==> config.mk <==
export PLATFORM = ihp-sg13g2
export DESIGN_NAME = decode_ctrl
export DESIGN_NICKNAME = d
export VERILOG_FILES = /design/src/rtl/decode_ctrl_pkg.sv /design/src/rtl/decode_ctrl_pulser.sv /design/src/rtl/decode_ctrl.sv
export SDC_FILE = /design/constraint.sdc
export NUM_CORES = 1
export LEC_CHECK = 0
export ABC_AREA = 1
export BUFFER_PORTS_ARGS = -buffer_cell sg13g2_buf_2
export CAP_MARGIN = 20
export CORE_MARGIN = 30
export CORE_UTILIZATION = 38
export CTS_CLUSTER_DIAMETER = 100
export DETAILED_ROUTE_END_ITERATION = 10
export PLACE_DENSITY = 0.54
export SLEW_MARGIN = 40
export SYNTH_ARGS = -nofsm -noshare
export SYNTH_HDL_FRONTEND = slang
export SYNTH_HIERARCHICAL = 1
export SYNTH_SLANG_ARGS = --single-unit
==> constraint.sdc <==
create_clock -name i_clk -period 1.1 [get_ports i_clk]
set_input_delay 0.055 -clock i_clk [delete_from_list [all_inputs] [get_ports i_clk]]
set_output_delay 0.055 -clock i_clk [all_outputs]
set_load 0.01 [all_outputs]
==> src/rtl/decode_ctrl_pkg.sv <==
// Shared definitions for the BCH decode sequencer: state encoding, code selects
// and a width helper for the test-pattern index.
package decode_ctrl_pkg;

    typedef enum logic [2:0] {
        ST_IDLE  = 3'd0,
        ST_SYN   = 3'd1,
        ST_CHK   = 3'd2,
        ST_BM    = 3'd3,
        ST_CHIEN = 3'd4,
        ST_NEXT  = 3'd5,
        ST_DONE  = 3'd6
    } state_t;

    localparam logic [1:0] CODE_A   = 2'b00;
    localparam logic [1:0] CODE_B   = 2'b01;
    localparam logic [1:0] CODE_C   = 2'b10;
    localparam logic [1:0] CODE_ILL = 2'b11;

    function automatic int tp_width(input int n);
        return (n > 1) ? $clog2(n) : 1;
    endfunction

endpackage

==> src/rtl/decode_ctrl_pulser.sv <==
// Edge-to-pulse cell: one-cycle strobe in the first cycle a level goes high.
// Output follows the registered level source with zero added latency.
module decode_ctrl_pulser (
    input  logic clk,
    input  logic rst,
    input  logic lvl,
    output logic pulse
);

    logic lvl_q;

    always_ff @(posedge clk) begin
        if (rst) lvl_q <= 1'b0;
        else     lvl_q <= lvl;
    end

    assign pulse = lvl & ~lvl_q;

endmodule

==> src/rtl/decode_ctrl.sv <==
// Sequencer for one BCH codeword decode: syndrome, early-stop check, then BM and
// Chien once (hard) or once per Chase test pattern (soft), with a per-stage watchdog.
module decode_ctrl
    import decode_ctrl_pkg::*;
#(
    parameter  int N_TP    = 4,
    parameter  int ES_WAIT = 2,
    parameter  int TIMEOUT = 2047,
    localparam int TPW     = tp_width(N_TP)
) (
    input  logic           i_clk,
    input  logic           i_rst,
    input  logic           i_start,
    input  logic           i_mode,
    input  logic [1:0]     i_code,
    output logic           o_busy,
    output logic [1:0]     o_code,
    output logic           o_syn_start,
    input  logic           i_syn_done,
    input  logic           i_early_stop_pulse,
    output logic           o_bm_start,
    input  logic           i_bm_done,
    output logic           o_chien_start,
    input  logic           i_chien_done,
    output logic [TPW-1:0] o_tp_idx,
    output logic           o_done,
    output logic           o_no_err,
    output logic           o_fail
);

    localparam int WDW = $clog2(TIMEOUT + 1);
    // Abort two counts early so o_done lands exactly TIMEOUT cycles after stage entry.
    localparam logic [WDW-1:0] WD_LIMIT = WDW'(TIMEOUT - 2);
    // The i_syn_done cycle already counts as the first early-stop window cycle.
    localparam logic [WDW-1:0] WD_ES    = WDW'((ES_WAIT >= 2) ? ES_WAIT - 2 : 0);
    localparam logic [TPW-1:0] TP_LAST  = TPW'(N_TP - 1);

    state_t         state;
    logic [WDW-1:0] wd;
    logic [TPW-1:0] tp;
    logic           mode_q;

    always_ff @(posedge i_clk) begin
        if (i_rst) begin
            state    <= ST_IDLE;
            wd       <= '0;
            tp       <= '0;
            mode_q   <= 1'b0;
            o_code   <= '0;
            o_busy   <= 1'b0;
            o_done   <= 1'b0;
            o_no_err <= 1'b0;
            o_fail   <= 1'b0;
        end else begin
            o_done <= 1'b0;
            wd     <= wd + 1'b1;
            case (state)
                ST_IDLE: begin
                    wd     <= '0;
                    o_busy <= 1'b0;
                    if (i_start && !o_done) begin
                        mode_q   <= i_mode;
                        o_code   <= i_code;
                        tp       <= '0;
                        o_busy   <= 1'b1;
                        o_no_err <= 1'b0;
                        o_fail   <= (i_code == CODE_ILL);
                        state    <= (i_code == CODE_ILL) ? ST_DONE : ST_SYN;
                    end
                end
                ST_SYN: begin
                    if (i_syn_done) begin
                        wd <= '0;
                        if (i_early_stop_pulse && tp == '0) begin
                            o_no_err <= 1'b1;
                            state    <= ST_DONE;
                        end else begin
                            state <= (ES_WAIT <= 1) ? ST_BM : ST_CHK;
                        end
                    end else if (wd == WD_LIMIT) begin
                        wd     <= '0;
                        o_fail <= 1'b1;
                        state  <= ST_DONE;
                    end
                end
                ST_CHK: begin
                    if (i_early_stop_pulse && tp == '0) begin
                        wd       <= '0;
                        o_no_err <= 1'b1;
                        state    <= ST_DONE;
                    end else if (wd >= WD_ES) begin
                        wd    <= '0;
                        state <= ST_BM;
                    end
                end
                ST_BM: begin
                    if (i_bm_done) begin
                        wd    <= '0;
                        state <= ST_CHIEN;
                    end else if (wd == WD_LIMIT) begin
                        wd     <= '0;
                        o_fail <= 1'b1;
                        state  <= ST_DONE;
                    end
                end
                ST_CHIEN: begin
                    if (i_chien_done) begin
                        wd    <= '0;
                        state <= ST_NEXT;
                    end else if (wd == WD_LIMIT) begin
                        wd     <= '0;
                        o_fail <= 1'b1;
                        state  <= ST_DONE;
                    end
                end
                ST_NEXT: begin
                    wd <= '0;
                    // Later patterns reuse precomputed syndromes, so loop straight to BM.
                    if (!mode_q || tp == TP_LAST) begin
                        state <= ST_DONE;
                    end else begin
                        tp    <= tp + 1'b1;
                        state <= ST_BM;
                    end
                end
                ST_DONE: begin
                    wd     <= '0;
                    o_done <= 1'b1;
                    state  <= ST_IDLE;
                end
                default: begin
                    wd    <= '0;
                    state <= ST_IDLE;
                end
            endcase
        end
    end

    assign o_tp_idx = tp;

    decode_ctrl_pulser u_syn_pulse (
        .clk   (i_clk),
        .rst   (i_rst),
        .lvl   (state == ST_SYN),
        .pulse (o_syn_start)
    );

    decode_ctrl_pulser u_bm_pulse (
        .clk   (i_clk),
        .rst   (i_rst),
        .lvl   (state == ST_BM),
        .pulse (o_bm_start)
    );

    decode_ctrl_pulser u_chien_pulse (
        .clk   (i_clk),
        .rst   (i_rst),
        .lvl   (state == ST_CHIEN),
        .pulse (o_chien_start)
    );

endmodule

==> reports/qor.csv, run 1 <==
stage,metric,value,unit
worst_hold_path,Hold Crit Class,in2reg,
final_layout,nets,258,
power,Switching Fraction,27.5,%
setup_path,CP endpoint kind,flop,
sta,Relative slew margins,89.9,%
placement,Detailed Place HPWL,3870,um
synthesis,yosys warns,6,
setup_path,Crit. Startpoint,state[1],
floorplanning,row cnt,22,
cts,Skew-Pair Late Insertion Delay,0.20,ns
global_route,vias in the first global route,1355,
cts,CTS tree,done,
detailed_routing,drt first pass iters,4,
floorplanning,num ports,21,
power,VDD IR max,9230,uV
status,outcome,"complete, no violations",
sta,Slew Limit Fails,0,
global_route,GRT Util Overall,3.19,%
sta,worst clock skew,0.00366,ns
cts,# H-tree levels,2,
detailed_routing,wire per inst,19.0,um
global_route,initial antenna violation count,0,
synthesis,Yosys cell types,22,
synthesis,post-synthesis cell area,0.00275,mm^2
setup_path,Worst path slowest cell,dfrbpq_1,
sta,Period minus WS final,1.02,ns
sta,# setup viols final,0,
sta,TNS Setup,0,ns
global_route,total grt overflow,0,
setup_path,Required @ worst endpoint,1.17,ns
sta,Fmax,0.977,GHz
power,clock group share of total power,14.3,%
sta,period utilization,93.1,%
synthesis,Cells after Synth,190,
floorplanning,Die Y,145,um
detailed_routing,number of DRC markers in iteration 0,73,
final_layout,Area Growth Syn to Fin,17.8,%
power,combinational power share,27.3,%
floorplanning,Tap Cells,0,
placement,Placer Congestion,0.493,
cts,CTS root buf,buf_4,
setup_path,CP Cell Sequence,nand2_2 -> nor2_2 -> nand2b_2 -> nand3_1 -> nand3_1 -> buf_4 -> nor3_2,
final_layout,area of the multi-input gates,0.00124,mm^2
sta,Slew @ Worst Pin,0.254,ns
cts,clock sinks,26,
synthesis,Avg Synthesized Cell Area,14.5,um^2
power,Internal Power,1940,uW
detailed_routing,vias per inst,5.08,
final_layout,register area,0.00128,mm^2
floorplanning,die area,0.0211,mm^2
power,sequential share of power,58.4,%
synthesis,share of the yosys chip area belonging to registers,46.3,%
setup_path,WP buf/inv,1,
detailed_routing,DRT Wirelength,4720,um
worst_hold_path,Worst Hold Launch,i_rst,
global_route,largest net degree at the start of global routing,9,
synthesis,Synth Register Bits,26,
detailed_routing,DRC,0,
detailed_routing,via count,1261,
sta,max-fanout violation count,0,
cts,Num CTS Buffers,5,
setup_path,critical path launch point type,flop,
cts,cts hold-fix bufs,0,
sta,Final WS setup,0.0762,ns
cts,Max clock buf depth,2,
power,pwr dens,826,mW/mm^2
setup_path,max incr delay on CP,0.25,ns
placement,pre-CTS worst setup slack,0.0174,ns
floorplanning,Die W,145,um
setup_path,CP Max Fanout,8,
detailed_routing,post-route ant nets,0,
cts,Post-CTS Setup Repair Bufs,0,
setup_path,CP Class,reg2reg,
final_layout,layout cell share with drive strength beyond 1,27.8,%
global_route,global-route wire length before repair,7650,um
final_layout,diodes inserted,0,
placement,IO Port Bufs,20,
run,max-capacitance violation count,0,
setup_path,RR Startpoint,state[1],
floorplanning,Starting Density,39.2,%
cts,"Clk pin slew, worst setup/hold paths",0.05,ns
power,Sw Pwr,738,uW
setup_path,crit-path most repeated cell,nand3_1,
floorplanning,Core ar.,0.00703,mm^2
setup_path,Critical Path AT,1.10,ns
sta,Fin. Hold Viols,0,
setup_path,Crit path max-delay family,simple AND/OR/NAND/NOR gates,
power,Lkg Pwr,0.244,uW
final_layout,fillers,457,
-- state kept, by name, indices dropped and copies added (netlist names) --
name,cells
o_busy,1
o_tp_idx,2
o_no_err,1
o_done,1
u_bm_pulse/lvl_q,1
o_fail,1
o_code,2
u_syn_pulse/lvl_q,1
mode_q,1
wd,11
state,3
u_chien_pulse/lvl_q,1
-- path summary, 6_finish.rpt --
check | cells after the start | to | slack [ns]
setup / recovery | 7 | wd[3] | 0.08
hold / removal | 2 | u_chien_pulse/lvl_q | 0.03
setup reg to reg | 7 | wd[3] | 0.08
hold reg to reg | 2 | o_no_err | 0.29
-- worst register-to-register path, delay by kind of cell (launching register included) --
family	cells	stage delay [ns]
and+or+nand+nor	6	0.50
DFF	1	0.25
buffers and inverters	1	0.14
-- through the flow --
| step | cells | utilization, % | area (um^2) | hold WS [ns] | power, uW |
|---|---|---|---|---|---|
| 6_report | 248 | 46.2 | 3240 | 0.0253 | 2680 |
| 5_1_grt | 248 | 46.2 | 3240 | 0.00832 | 2830 |
| 4_1_cts | 248 | 46.0 | 3230 | 0.0145 | 2690 |
| 3_5_place_dp | 241 | 44.8 | 3140 | 0.233 | 2300 |
| 3_3_place_gp | 241 | 44.8 | 3140 | 0.234 | 2300 |
| 2_1_floorplan | 212 | - | 2910 | 0.109 | 2060 |
-- cell usage after synthesis, drive strengths merged --
master / n / area (um^2)
a21oi: 13 / 118
nor2: 30 / 265
xnor2: 1 / 14.5
inv: 27 / 183
nor3: 11 / 165
nand3: 13 / 118
tiehi: 4 / 29.0
nand2: 37 / 290
dfrbpq: 26 / 1270
buf: 2 / 30.8
o21ai: 12 / 109
nand2b: 6 / 81.6
nor2b: 7 / 63.5
nor4: 1 / 10.9
-- logic make-up after synthesis --
group           after synthesis  synth area share, %
flops                        26                 46.3
simple gates                105                 36.1
buf+inv                      29                 7.78
xor+xnor                      1                0.527
compound gates               25                 8.24
other cells                   4                 1.05
-- power groups by stage --
stage | clock [uW] | sequential (uW) | combinational, uW
6_report | 383 | 1560 | 732
5_1_grt | 435 | 1570 | 823
4_1_cts | 405 | 1560 | 728
3_5_place_dp | 0 | 1580 | 721
3_3_place_gp | 0 | 1570 | 729
2_1_floorplan | 0 | 1570 | 489
-- layout by cell type (no fill, tap or decap), types with 9 or more instances in the layout --
cell type,netlist,layout
nor2_2,13,13
a21oi_1,13,13
dfrbpq_1,26,24
inv_1,21,23
nor3_2,9,9
nor2_1,17,17
buf_2,0,21
buf_1,1,9
nand3_1,13,13
tiehi,4,26
nand2_1,31,30
o21ai_1,12,12
-- final cells by class --
type,instances,share of cell area (%)
Sequential cell,26,39.4
Multi-Input combinational cell,131,38.2
Timing Repair Buffer,31,8.34
Tie cell,26,5.82
Inverter,27,5.65
Clock buffer,5,2.24
Clock inverter,2,0.336
-- timing repair --
item,in CTS,in global routing
pin swaps,0,0
resized for setup,1,4
setup endpoints to repair,1,18
-- per-layer routing --
metal	GRT usage [%]	wire length, um
Metal2	7.31	2410
Metal3	5.62	2260
Metal4	0	45
Metal5	0	0
Power figures use the tool's default switching activity.
==> run 2, diff against run 1 <==
--- a/config.mk
+++ b/config.mk
@@ -8,11 +8,14 @@
 export ABC_AREA = 1
 export BUFFER_PORTS_ARGS = -buffer_cell sg13g2_buf_2
 export CAP_MARGIN = 20
+export CELL_PAD_IN_SITES_DETAIL_PLACEMENT = 0
+export CELL_PAD_IN_SITES_GLOBAL_PLACEMENT = 1
 export CORE_MARGIN = 30
 export CORE_UTILIZATION = 38
 export CTS_CLUSTER_DIAMETER = 100
+export CTS_CLUSTER_SIZE = 5
 export DETAILED_ROUTE_END_ITERATION = 10
-export PLACE_DENSITY = 0.54
+export PLACE_DENSITY = 0.67
 export SLEW_MARGIN = 40
 export SYNTH_ARGS = -nofsm -noshare
 export SYNTH_HDL_FRONTEND = slang
==> run 2 against run 1 <==
Register-to-register slack about the same. Routed wire length grew 3.1%. Setup slack is essentially flat. Global-route usage rose by 0.088 points. Fmax about the same. Worst hold slack better by 0.012 ns. Clock power down 2%. Via count is essentially flat. First-iteration DRC count shrank 2.7%.
==> reports/qor.csv, run 2 (synthesis results as in run 1) <==
stage,metric,value,unit,change
status,outcome,"complete, no violations",,
power,Lkg Pwr,0.241,uW,-1.1%
sta,period utilization,93.1,%,about the same
sta,Period minus WS final,1.02,ns,+0.000133 ns
setup_path,critical path launch point type,flop,,
final_layout,fin area,0.00328,mm^2,+1.3%
detailed_routing,via count,1260,,-0.079%
sta,max-fanout violation count,0,,unchanged
worst_hold_path,Hold Crit Class,in2reg,,
global_route,global-route wire length before repair,7870,um,+2.9%
final_layout,fillers,453,,-0.88%
placement,Placer Congestion,0.479,,-2.8%
detailed_routing,Metal2 wire length,3100,um,+28%
detailed_routing,DRC,0,,unchanged
setup_path,Required @ worst endpoint,1.16,ns,about the same
global_route,initial antenna violation count,0,,unchanged
floorplanning,Tap Cells,0,,unchanged
detailed_routing,number of DRC markers in iteration 0,71,,-2.7%
global_route,largest net degree at the start of global routing,9,,unchanged
sta,TNS Setup,0,ns,unchanged
setup_path,R2R depth,8,,+1
sta,Slew Limit Fails,0,,unchanged
setup_path,Critical Path AT,1.09,ns,about the same
setup_path,Crit. Startpoint,state[2],,
final_layout,"commonest non-fill, non-tap cells in the layout","nand2_1 (30), tiehi (26), dfrbpq_1 (24)",,
final_layout,Final Util,46.7,%,+0.59 points
sta,# setup viols final,0,,unchanged
floorplanning,Core ar.,0.00703,mm^2,unchanged
detailed_routing,Metal4 WL,28,um,-38%
floorplanning,die area,0.0211,mm^2,unchanged
final_layout,"commonest non-fill, non-tap cell in the layout",nand2_1,,
cts,Skew-Pair Late Insertion Delay,0.19,ns,about the same
detailed_routing,DRT Wirelength,4870,um,+3.1%
setup_path,FF-to-FF setup slack,0.08,ns,about the same
setup_path,CP Class,reg2reg,,
placement,placed instance count,245,,+1.7%
detailed_routing,vias per inst,4.96,,-2.4%
global_route,GRT Util Overall,3.28,%,+0.088 points
detailed_routing,post-route ant nets,0,,unchanged
global_route,total grt overflow,0,,unchanged
detailed_routing,Metal3 wire length,1740,um,-23%
power,VDD IR max,6870,uV,-26%
sta,RSZ-0062 raised after global routing,yes,,
final_layout,Post-Layout Cell Count,254,,+2.4%
final_layout,Largest register FFs,11,,unchanged
detailed_routing,drt first pass iters,4,,unchanged
final_layout,nets,264,,+2.3%
setup_path,CP Max Fanout,8,,unchanged
sta,Fin. Hold Viols,0,,unchanged
detailed_routing,wire per inst,19.2,um,+0.70%
power,pwr dens,819,mW/mm^2,-0.86%
floorplanning,num ports,21,,unchanged
sta,Slew @ Worst Pin,0.197,ns,-0.0569 ns
final_layout,diodes inserted,0,,unchanged
floorplanning,Starting Density,39.2,%,unchanged
setup_path,reg-to-reg endpoint,wd[2],,
setup_path,capture point of the worst path,wd[2],,
cts,Num CTS Buffers,5,,unchanged
setup_path,RR Startpoint,state[2],,
placement,Area after DPL,0.00318,mm^2,+0.98%
cts,"Clk pin slew, worst setup/hold paths",0.05,ns,about the same
floorplanning,Die W,145,um,unchanged
cts,CTS root buf,buf_4,,
sta,Fmax,0.977,GHz,about the same
global_route,vias in the first global route,1339,,-1.2%
cts,# H-tree levels,2,,unchanged
placement,Detailed Place HPWL,4120,um,+6.3%
setup_path,CP endpoint kind,flop,,
cts,CTS tree,done,,
placement,IO Port Bufs,20,,unchanged
run,max-capacitance violation count,0,,unchanged
final_layout,largest registers,"wd x11, state x3",,
cts,cts hold-fix bufs,0,,unchanged
floorplanning,row cnt,22,,unchanged
cts,clock sinks,26,,unchanged
final_layout,layout cell share with drive strength beyond 1,27.6,%,-0.26 points
cts,Max clock buf depth,2,,unchanged
final_layout,most flop-heavy register,wd,,
sta,Relative slew margins,92.1,%,+2.3 points
final_layout,Area Growth Syn to Fin,19.3,%,
sta,worst clock skew,0.00397,ns,+0.000309 ns
floorplanning,Die Y,145,um,unchanged
run 2: cell count changes in the layout (fill, tap and decap cells not counted):
cell,previous run,this run
buf_2,21,22
buf_1,9,15
buf_4,6,5
nor2_2,13,14
nor2_1,17,16
run 2: layer usage:
| metal | part of all wire (%) | vias to the layer above | track usage [%] |
|---|---|---|---|
| Metal5 | 0 | - | 0 |
| Metal4 | 0.57 | 0 | 0 |
| Metal3 | 36 | 8 | 4.63 |
| Metal2 | 64 | 530 | 8.97 |
| Metal1 | - | 722 | - |
run 2: worst max-delay path: stages (launching register included):
cell      delay [ns]
dfrbpq_2        0.24
inv_8           0.05
nand2_2         0.05
nor2_2          0.07
nand2b_2        0.07
nand3_1         0.06
nand3_1         0.13
buf_1           0.14
nor3_2          0.08
run 2: power by group:
part | internal [uW] | switching (uW)
Combinational | 309 | 447
Sequential | 1470 | 83.6
Clock | 174 | 202
Total | 1960 | 732
run 2: per-stage QoR:
step	hold slack, ns	setup slack (ns)	total power, uW
after floorplan	0.109	0.125	2060
after global placement	0.238	0.0173	2330
after detailed placement	0.234	0.0175	2330
after CTS	0.0256	0.0289	2710
after global routing	0.0320	-0.0234	2860
final	0.0374	0.0761	2690
run 2: worst min path at each step:
stage / from / end / slack [ns] / cells past startpoint
final: i_rst / u_chien_pulse/lvl_q / 0.04 / 2
after global routing: i_rst / u_bm_pulse/lvl_q / 0.03 / 2
after CTS: i_rst / u_chien_pulse/lvl_q / 0.03 / 2
after detailed placement: i_rst / u_chien_pulse/lvl_q / 0.23 / 2
after global placement: i_rst / u_chien_pulse/lvl_q / 0.24 / 2
after floorplan: i_rst / u_bm_pulse/lvl_q / 0.11 / 1
run 2: layout make-up:
class                      instances  area [um^2]  area share (%)
timing repair buffer              37          308            9.39
tie                               26          189            5.75
inverter                          27          183            5.58
multi-input combinational        131         1240            37.8
clock buffer                       5         72.6            2.21
sequential                        26         1280            38.9
clock inverter                     2         10.9           0.331
run 2: timing repair:
action,CTS,global route
pin swaps,0,2
setup endpoints to repair,1,17
gates resized for setup,1,3
setup buffers,0,2
==> run 3, diff against run 2 <==
--- a/config.mk
+++ b/config.mk
@@ -11,12 +11,11 @@
 export CELL_PAD_IN_SITES_DETAIL_PLACEMENT = 0
 export CELL_PAD_IN_SITES_GLOBAL_PLACEMENT = 1
 export CORE_MARGIN = 30
-export CORE_UTILIZATION = 38
+export CORE_UTILIZATION = 45
 export CTS_CLUSTER_DIAMETER = 100
 export CTS_CLUSTER_SIZE = 5
 export DETAILED_ROUTE_END_ITERATION = 10
-export PLACE_DENSITY = 0.67
-export SLEW_MARGIN = 40
+export PLACE_DENSITY = 0.78
 export SYNTH_ARGS = -nofsm -noshare
 export SYNTH_HDL_FRONTEND = slang
 export SYNTH_HIERARCHICAL = 1
==> run 3 against run 2 <==
Sequential share of layout area is 0.51 points higher. Fmax is 0.36% lower. Utilization is 8.5 points higher. Design area is 1.2% lower. Critical path type unchanged. Flip-flop and latch count stayed put. Clock power is 2% higher. Register-to-register slack hardly changed. Total power is 0.16% lower. Count of clock-buffer cells in the layout stayed put. First-iteration DRC count is 4.2% lower. Critical path depth stayed put.
==> reports/qor.csv, run 3 (synthesis results as in run 1) <==
stage,metric,value,unit,change
floorplanning,Starting Density,46.8,%,+7.6 points
setup_path,reg-to-reg endpoint,wd[10],,
setup_path,CP Class,reg2reg,,
floorplanning,Core ar.,0.00588,mm^2,-16%
setup_path,CP endpoint kind,flop,,
worst_hold_path,hold worst-path end,u_syn_pulse/lvl_q,,
global_route,initial antenna violation count,0,,unchanged
floorplanning,die area,0.0191,mm^2,-9.3%
final_layout,Area Growth Syn to Fin,17.9,%,
worst_hold_path,Worst Hold Launch,i_rst,,
floorplanning,Die Y,138,um,-4.8%
setup_path,FF-to-FF setup slack,0.07,ns,about the same
detailed_routing,DRC,0,,unchanged
setup_path,RR Startpoint,wd[6],,
sta,hold_ws,0.0309,ns,-0.00650 ns
sta,Slew Limit Fails,0,,unchanged
detailed_routing,post-route ant nets,0,,unchanged
final_layout,layout cell share with drive strength beyond 1,28.1,%,+0.55 points
sta,RSZ-0062 raised after global routing,no,,
cts,# H-tree levels,2,,unchanged
placement,Placer Congestion,0.479,,about the same
global_route,GRT Util Overall,3.54,%,+0.26 points
floorplanning,Die W,138,um,-4.8%
worst_hold_path,hold depth,2,,unchanged
setup_path,Required @ worst endpoint,1.18,ns,+0.02 ns
detailed_routing,Metal2 wire length,2820,um,-9.2%
setup_path,critical path launch point type,flop,,
detailed_routing,uppermost routed layer,Metal4,,
worst_hold_path,Hold Crit Class,in2reg,,
setup_path,R2R depth,8,,unchanged
setup_path,CP Max Fanout,4,,-4
detailed_routing,number of DRC markers in iteration 0,68,,-4.2%
final_layout,"commonest non-fill, non-tap cell in the layout",nand2_1,,
sta,worst clock skew,0.00547,ns,+0.00150 ns
detailed_routing,Metal3 wire length,1890,um,+8.8%
detailed_routing,via count,1303,,+3.4%
cts,CTS root buf,buf_4,,
detailed_routing,wire per inst,19.9,um,+3.6%
final_layout,diodes inserted,0,,unchanged
global_route,total grt overflow,0,,unchanged
final_layout,largest registers,"wd x11, state x3",,
sta,Relative slew margins,91.8,%,-0.33 points
cts,Max clock buf depth,2,,unchanged
detailed_routing,vias per inst,5.23,,+5.5%
cts,"Clk pin slew, worst setup/hold paths",0.05,ns,about the same
detailed_routing,Metal4 WL,234,um,+740%
global_route,largest net degree at the start of global routing,9,,unchanged
floorplanning,row cnt,20,,-9.1%
sta,max-fanout violation count,0,,unchanged
cts,Skew-Pair Late Insertion Delay,0.20,ns,about the same
power,Lkg Pwr,0.177,uW,-27%
cts,clock sinks,26,,unchanged
detailed_routing,drt first pass iters,4,,unchanged
global_route,global-route wire length before repair,7760,um,-1.4%
power,pwr dens,827,mW/mm^2,+1.0%
cts,Num CTS Buffers,5,,unchanged
sta,# setup viols final,0,,unchanged
floorplanning,num ports,21,,unchanged
final_layout,Largest register FFs,11,,unchanged
floorplanning,Tap Cells,0,,unchanged
setup_path,Critical Path AT,1.10,ns,about the same
cts,CTS tree,done,,
placement,IO Port Bufs,20,,unchanged
power,VDD IR max,4750,uV,-31%
final_layout,"commonest non-fill, non-tap cells in the layout","nand2_1 (30), tiehi (26), inv_1 (23), dfrbpq_1 (23), buf_2 (22)",,
final_layout,nets,259,,-1.9%
placement,Detailed Place HPWL,4150,um,+0.77%
sta,TNS Setup,0,ns,unchanged
final_layout,most flop-heavy register,wd,,
sta,Fmax,0.973,GHz,-0.36%
global_route,vias in the first global route,1312,,-2.0%
run,max-capacitance violation count,0,,unchanged
status,outcome,"complete, no violations",,
detailed_routing,DRT Wirelength,4940,um,+1.5%
sta,Slew @ Worst Pin,0.206,ns,+0.00819 ns
sta,Fin. Hold Viols,0,,unchanged
sta,period utilization,93.4,%,+0.33 points
sta,Period minus WS final,1.03,ns,+0.00367 ns
run 3: changes by cell type in the layout (fill, tap and decap cells not counted), sizes merged:
| cell | delta |
|---|---|
| buf | -5 |
run 3: through the flow:
stage	cell area, um^2	setup WS [ns]	utilization (%)	instances	power, uW
global placement	3150	0.0728	53.6	242	2290
finish	3250	0.0724	55.2	249	2680
CTS	3230	0.0119	55.0	249	2690
floorplan	2910	0.125	-	212	2060
global route	3250	0.00206	55.2	249	2840
detailed placement	3150	0.0366	53.6	242	2300
run 3: report_power, final:
part	total [uW]	internal [uW]	switching (uW)
logic	741	297	444
registers	1560	1470	84.6
clock network	384	174	210
run 3: what timing repair did:
item	CTS	global route
resized for setup	0	6
setup buffers	0	0
hold buffers	0	0
setup endpoints to repair	0	18
run 3: final cells by class:
type,instances,area (um^2)
fill,347,2630
sequential,26,1280
multi-input combinational,131,1240
timing repair buffer,32,272
tie,26,189
inverter,27,183
clock buffer,5,72.6
clock inverter,2,10.9
run 3: per-layer routing:
metal,vias up,GRT usage (%)
Metal2,547,9.56
Metal3,41,5.11
Metal4,0,0
Metal1,715,-
Metal5,-,0
run 3: worst max-delay path by stage:
stage                  start  endpoint  slack, ns  depth (start not counted)
floorplan           state[2]     wd[8]       0.12                          8
global placement    state[0]  state[2]       0.07                          6
detailed placement  state[2]     wd[4]       0.04                          8
CTS                 state[2]     wd[8]       0.01                          8
global route           wd[6]    o_fail      0.002                          8
finish                 wd[6]    wd[10]       0.07                          8
run 3: worst max-delay path: stages (launching register included):
cell      delay [ns]
dfrbpq_1        0.21
nand2_2         0.06
nor2_1          0.13
inv_1           0.09
nor3_2          0.18
nand2_2         0.10
nand2b_2        0.04
nand2_1         0.05
nor2_2          0.04
